<file path="src/rtl/cpu_core.sv">
`default_nettype none
// =============================================================================
// Module   : cpu_core
// Brief    : Fetch/decode/execute core with register file, 4-bit-opcode ALU
//            and a registered req/ack memory port.
// Revision : 1.0 - initial release
// =============================================================================
module cpu_core #(
  parameter int                    WORD_WIDTH = 16,
  parameter int                    NUM_REGS   = 8,
  parameter logic [WORD_WIDTH-1:0] RESET_PC   = '0
) (
  input  logic                  clk,
  input  logic                  rst,
  output logic                  mem_req,
  output logic                  mem_we,
  output logic [WORD_WIDTH-1:0] mem_addr,
  output logic [WORD_WIDTH-1:0] mem_wdata,
  input  logic [WORD_WIDTH-1:0] mem_rdata,
  input  logic                  mem_ack,
  output logic                  halted,
  output logic [WORD_WIDTH-1:0] pc,
  output logic [1:0]            flags
);

  localparam int         c_REG_BITS = $clog2(NUM_REGS);
  localparam logic [3:0] c_OP_LDI   = 4'h1;
  localparam logic [3:0] c_OP_MOV   = 4'h2;
  localparam logic [3:0] c_OP_ADD   = 4'h3;
  localparam logic [3:0] c_OP_SUB   = 4'h4;
  localparam logic [3:0] c_OP_AND   = 4'h5;
  localparam logic [3:0] c_OP_OR    = 4'h6;
  localparam logic [3:0] c_OP_XOR   = 4'h7;
  localparam logic [3:0] c_OP_LD    = 4'h8;
  localparam logic [3:0] c_OP_ST    = 4'h9;
  localparam logic [3:0] c_OP_JMP   = 4'hA;
  localparam logic [3:0] c_OP_JZ    = 4'hB;
  localparam logic [3:0] c_OP_HLT   = 4'hC;

  typedef enum logic [2:0] {
    S_FETCH = 3'd0,
    S_EXEC  = 3'd1,
    S_IMM   = 3'd2,
    S_MEM   = 3'd3,
    S_HALT  = 3'd4
  } state_t;

  state_t                  r_state, w_state_nxt;
  logic [15:0]             r_instr, w_instr_nxt;
  logic [WORD_WIDTH-1:0]   r_pc, w_pc_nxt, w_pc_inc;
  logic [1:0]              r_flags, w_flags_nxt;
  logic                    r_mem_req, w_req_nxt;
  logic                    r_mem_we, w_we_nxt;
  logic [WORD_WIDTH-1:0]   r_mem_addr, w_addr_nxt;
  logic [WORD_WIDTH-1:0]   r_mem_wdata, w_wdata_nxt;
  logic [WORD_WIDTH-1:0]   r_regs [NUM_REGS];
  logic                    w_rf_we;
  logic [WORD_WIDTH-1:0]   w_rf_data;
  logic [3:0]              w_op;
  logic [c_REG_BITS-1:0]   w_rd, w_rs;
  logic [WORD_WIDTH-1:0]   w_a, w_b, w_alu;
  logic [WORD_WIDTH:0]     w_sum, w_diff;
  logic                    w_alu_c;
  logic                    w_unused;

  assign w_op     = r_instr[15:12];
  assign w_rd     = r_instr[8 +: c_REG_BITS];
  assign w_rs     = r_instr[4 +: c_REG_BITS];
  assign w_a      = r_regs[w_rd];
  assign w_b      = r_regs[w_rs];
  assign w_pc_inc = r_pc + {{(WORD_WIDTH-1){1'b0}}, 1'b1};
  assign w_sum    = {1'b0, w_a} + {1'b0, w_b};
  // Top bit of the widened difference is the unsigned borrow.
  assign w_diff   = {1'b0, w_a} - {1'b0, w_b};
  assign w_unused = ^r_instr;

  always_comb begin
    w_alu   = '0;
    w_alu_c = 1'b0;
    case (w_op)
      c_OP_ADD: begin
        w_alu   = w_sum[WORD_WIDTH-1:0];
        w_alu_c = w_sum[WORD_WIDTH];
      end
      c_OP_SUB: begin
        w_alu   = w_diff[WORD_WIDTH-1:0];
        w_alu_c = w_diff[WORD_WIDTH];
      end
      c_OP_AND: w_alu = w_a & w_b;
      c_OP_OR:  w_alu = w_a | w_b;
      c_OP_XOR: w_alu = w_a ^ w_b;
      default:  w_alu = '0;
    endcase
  end

  always_comb begin
    w_state_nxt = r_state;
    w_instr_nxt = r_instr;
    w_pc_nxt    = r_pc;
    w_flags_nxt = r_flags;
    w_req_nxt   = r_mem_req;
    w_we_nxt    = r_mem_we;
    w_addr_nxt  = r_mem_addr;
    w_wdata_nxt = r_mem_wdata;
    w_rf_we     = 1'b0;
    w_rf_data   = '0;
    case (r_state)
      S_FETCH: begin
        // Only the first cycle after reset arrives here without a request.
        if (!r_mem_req) begin
          w_req_nxt  = 1'b1;
          w_we_nxt   = 1'b0;
          w_addr_nxt = r_pc;
        end else if (mem_ack) begin
          w_instr_nxt = mem_rdata[15:0];
          w_req_nxt   = 1'b0;
          w_state_nxt = S_EXEC;
        end
      end
      S_EXEC: begin
        w_pc_nxt    = w_pc_inc;
        w_state_nxt = S_FETCH;
        w_req_nxt   = 1'b1;
        w_we_nxt    = 1'b0;
        w_addr_nxt  = w_pc_inc;
        case (w_op)
          c_OP_ADD, c_OP_SUB, c_OP_AND, c_OP_OR, c_OP_XOR: begin
            w_rf_we     = 1'b1;
            w_rf_data   = w_alu;
            w_flags_nxt = {w_alu_c, (w_alu == '0)};
          end
          c_OP_MOV: begin
            w_rf_we   = 1'b1;
            w_rf_data = w_b;
          end
          c_OP_LDI, c_OP_JMP, c_OP_JZ: w_state_nxt = S_IMM;
          c_OP_LD: begin
            w_state_nxt = S_MEM;
            w_addr_nxt  = w_b;
          end
          c_OP_ST: begin
            w_state_nxt = S_MEM;
            w_we_nxt    = 1'b1;
            w_addr_nxt  = w_b;
            w_wdata_nxt = w_a;
          end
          c_OP_HLT: begin
            w_state_nxt = S_HALT;
            w_req_nxt   = 1'b0;
          end
          default: w_state_nxt = S_FETCH;
        endcase
      end
      S_IMM: begin
        if (mem_ack) begin
          w_state_nxt = S_FETCH;
          w_we_nxt    = 1'b0;
          if (w_op == c_OP_LDI) begin
            w_rf_we   = 1'b1;
            w_rf_data = mem_rdata;
            w_pc_nxt  = w_pc_inc;
          end else if (w_op == c_OP_JMP || r_flags[0]) begin
            w_pc_nxt = mem_rdata;
          end else begin
            w_pc_nxt = w_pc_inc;
          end
          w_addr_nxt = w_pc_nxt;
        end
      end
      S_MEM: begin
        if (mem_ack) begin
          if (!r_mem_we) begin
            w_rf_we   = 1'b1;
            w_rf_data = mem_rdata;
          end
          w_state_nxt = S_FETCH;
          w_we_nxt    = 1'b0;
          w_addr_nxt  = r_pc;
        end
      end
      S_HALT:  w_state_nxt = S_HALT;
      default: w_state_nxt = S_FETCH;
    endcase
  end

  always_ff @(posedge clk or negedge rst) begin
    if (!rst) begin
      r_state     <= S_FETCH;
      r_instr     <= '0;
      r_pc        <= RESET_PC;
      r_flags     <= '0;
      r_mem_req   <= 1'b0;
      r_mem_we    <= 1'b0;
      r_mem_addr  <= '0;
      r_mem_wdata <= '0;
    end else begin
      r_state     <= w_state_nxt;
      r_instr     <= w_instr_nxt;
      r_pc        <= w_pc_nxt;
      r_flags     <= w_flags_nxt;
      r_mem_req   <= w_req_nxt;
      r_mem_we    <= w_we_nxt;
      r_mem_addr  <= w_addr_nxt;
      r_mem_wdata <= w_wdata_nxt;
    end
  end

  always_ff @(posedge clk or negedge rst) begin
    if (!rst) begin
      for (int i = 0; i < NUM_REGS; i++) r_regs[i] <= '0;
    end else if (w_rf_we) begin
      r_regs[w_rd] <= w_rf_data;
    end
  end

  assign mem_req   = r_mem_req;
  assign mem_we    = r_mem_we;
  assign mem_addr  = r_mem_addr;
  assign mem_wdata = r_mem_wdata;
  assign halted    = (r_state == S_HALT);
  assign pc        = r_pc;
  assign flags     = r_flags;

endmodule
`default_nettype wire

</file>
<file path="config.mk">
export PLATFORM = asap7
export DESIGN_NAME = cpu_core
export DESIGN_NICKNAME = d
export VERILOG_FILES = /design/src/rtl/cpu_core.sv
export SDC_FILE = /design/constraint.sdc
export NUM_CORES = 1
export LEC_CHECK = 0
export BUFFER_PORTS_ARGS = -buffer_cell BUFx4_ASAP7_75t_R
export CORE_ASPECT_RATIO = 0.6
export CORE_MARGIN = 0.5
export CORE_UTILIZATION = 60
export CORNER = TC
export CTS_CLUSTER_SIZE = 28
export DETAILED_ROUTE_END_ITERATION = 8
export GPL_ROUTABILITY_DRIVEN = 0
export GPL_TIMING_DRIVEN = 0
export PLACE_DENSITY = 0.8
export RECOVER_POWER = 50
export SYNTH_ARGS = -nofsm -noshare
export SYNTH_HDL_FRONTEND = slang
export SYNTH_SLANG_ARGS = --single-unit
</file>
<file path="constraint.sdc">
# times in ps, capacitances in fF
create_clock -name clk -period 770 [get_ports clk]
set_input_delay 38.5 -clock clk [delete_from_list [all_inputs] [get_ports clk]]
set_output_delay 38.5 -clock clk [all_outputs]
set_load 3 [all_outputs]
</file>
==> impl_results.md <==
- Via count: 19534
- DRC viols: 0
- Slew @ Worst Pin: 331 ps
- TritonCTS clock tree: done
- Sequential area share after synthesis: 33.0%
- Worst Hold Depth: 4
- # Max-Cap Violations: 0
- Area share of the largest cell type after synthesis: 33.0%
- Synth Flop Type: DFFASRHQNx1
- Clock transition at path regs: 20 ps
- Worst setup SP type: flip-flop
- Final net count: 2048
- Gr usage total: 19.9%
- Cells after Synth: 1730
- Final hold viol count: 0
- CP most frequent cell: AO221x1
- Mapped Area: 222 µm²
- CTS sink count: 193
- Fmax: 1490 MHz
- Hpwl dp: 5.40 mm
- Setup Fix Bufs, Post-CTS: 0
- Die W: 25.8 µm
- Hold wc startpoint: mem_rdata[1]
- Congestion Overflow GR: 0
- M3 routed WL: 2.77 mm
- Slew headroom: -3.33%
- Synth cell types: 50
- Cell family with most CP delay: simple AND/OR/NAND/NOR gates
- Fin Setup TNS: 0 ps
- First-pass GRT wire length: 9.75 mm
- Mean number of vias per cell: 9.09
- Reg2reg end: flags[0]
- M2 Wirelength: 2.12 mm
- Start point of the critical path: r_instr[10]
- # setup viols final: 0
- Hold EP: pc[1]
- R2r setup slk: 100 ps
- Commonest non-fill, non-tap cell in the layout: NAND2x1
- Share of cells above drive strength 1: 35.8%
- RSZ-0062 raised after global routing: no
- Starting DRT DRC Count: 721
- Ports: 72
- Critical path data required time: 828 ps
- DRT Pass-1 Iters: 4
- Yosys warnings: 1
- CP peak stage delay: 79 ps
- Area growth syn-to-layout: 13.0%
- CP Data Arrival Time: 727 ps
- Synth top area cells: DFFASRHQNx1 (33%), NAND2x1 (10%), OA21x2 (9.1%), AO21x1 (6.0%), OA211x2 (3.9%)
- Async set-or-reset flop fraction in the synthesized netlist: 100%
- Syn avg cell area: 0.128 µm²
- FF-to-FF path depth: 15
- H-tree levels: 4
- M4 WL: 1.72 mm
- Die ar.: 411 µm²
- Largest net degree at the start of global routing: 65
- Buffer and inverter count on the worst path: 2
- CP Class: reg -> reg
- Worst skew pair latency: 84 ps
- Chip height: 15.9 µm
- ANT nets after route: 0
- Starting Density: 60.3%
- ANT cells: 0
- Row cnt: 55
- HP Class: in -> reg
- Final wirelength: 6.84 mm
- Critical Path Sink Type: flip-flop
- Largest area contributor in the netlist: DFFASRHQNx1
- Failing checks: slew limit
- Period utilization: 87.0%
- Avg WL per Cell: 3.18 µm
- Commonest cells after routing, fill and taps aside: NAND2x1 (262), OA21x2 (197), DFFASRHQNx1 (193), TIEHIx1 (193), AO21x1 (152)
- Crit path max fanout: 10
- Status: finished, violations left
- Max Slew Vio Count: 28
- Port bufs: 70
- Clock Skew: 8.99 ps
- Finished Core Util: 68.1%
- Max clock buf depth: 2
- CORE AREA: 368 µm²
- Crit path cell chain: BUFx3 > BUFx2 > AND2x2 > AO221x1 > NOR2x1 > AND2x2 > FAx1 > AO21x1 > AO221x1 > NAND2x1 > XNOR2x2 > AO221x1 > OR5x1 > OR5x1 > OAI22x1
- CTS buffer count: 17
- Highest-delay cell along the critical path: DFFASRHQNx1
- Final min period: 670 ps
- Number of global-route vias before repair: 16287
- Layout fillers: 1922
- Flops & latches, synth: 193
- Root buf cell: BUFx8
- Reg2reg start: r_instr[10]
metrics by stage:
| step | hold slack (ps) | instances | setup WS [ps] | area (µm²) |
|---|---|---|---|---|
| 3_5_place_dp | 40.4 | 2105 | 129 | 242 |
| 3_3_place_gp | 58.0 | 2102 | 129 | 241 |
| 2_1_floorplan | 17.3 | 1922 | 205 | 230 |
| 5_1_grt | 1.47 | 2150 | 95.2 | 251 |
| 6_report | 0.767 | 2150 | 100 | 251 |
| 4_1_cts | 0.436 | 2150 | 123 | 252 |
worst max path at each step:
stage / to / depth (start not counted)
floorplan: flags[0] / 18
global placement: flags[0] / 15
detailed placement: flags[0] / 15
CTS: flags[0] / 15
global route: flags[0] / 15
finish: flags[0] / 15
per-layer routing:
| layer | vias to the layer above | GRT usage (%) | share of wire, % |
|---|---|---|---|
| M5 | 77 | 2.27 | 1.9 |
| M4 | 294 | 13.1 | 25 |
| M1 | 6464 | - | - |
| M2 | 10222 | 49.3 | 31 |
| M7 | - | 0 | 0 |
| M6 | 0 | 1.09 | 1.5 |
| M3 | 2477 | 33.4 | 40 |
final cells by class:
type / instances / area (µm²) / share of cell area (%)
tie: 193 / 8.44 / 3.37
sequential: 193 / 73.2 / 29.2
timing repair buffer: 86 / 8.28 / 3.30
tap: 110 / 3.21 / 1.28
clock inverter: 13 / 3.24 / 1.29
clock buffer: 19 / 5.66 / 2.26
buffer: 126 / 10.4 / 4.13
inverter: 147 / 6.52 / 2.60
multi-input combinational: 1263 / 132 / 52.6
cells in the mapped netlist (all sizes together), types with 22 or more instances:
cell type and count:
OA211 74, OR2 33, AO21 152, AO221 46, OA21 197, AOI21 22, NOR2 57, BUF 126
OR3 62, AND2 69, OA22 22, AO22 34, AND3 45, NAND2 263, INV 147, XNOR2 37
DFFASRHQN 193
tightest hold or removal path, stage by stage:
cell and delay, ps:
BUFx4 26, NOR2x1 12, AO21x1 15, AOI22x1 9
flip-flops by register name (all words and copies together) (netlist names):
signal	count
mem_req	1
mem_we	1
pc	16
r_state	3
mem_wdata	16
r_regs	128
r_instr	10
mem_addr	16
flags	2
timing repair:
action / 4_1_cts / 5_1_grt
endpoints found under the hold margin: 95 / 0
hold buffers: 13 / 0
resized for setup: 0 / 0
cells by family (layout without fill, tap and decap cells):
| group | after synthesis | after routing | share of synthesized area, % |
|---|---|---|---|
| AO/OA/AOI/OAI | 614 | 614 | 31.2 |
| AND/OR/NAND/NOR | 584 | 584 | 23.7 |
| buffers and inverters | 273 | 391 | 7.60 |
| flip-flops | 193 | 193 | 33.0 |
| XOR/XNOR | 46 | 46 | 3.36 |
| adder cells (fa/ha/maj) | 19 | 19 | 1.19 |
| other | 1 | 193 | 0.0197 |
Power is not shown: default switching activity piles up to over one toggle a cycle in this logic, so the estimate is an artifact.
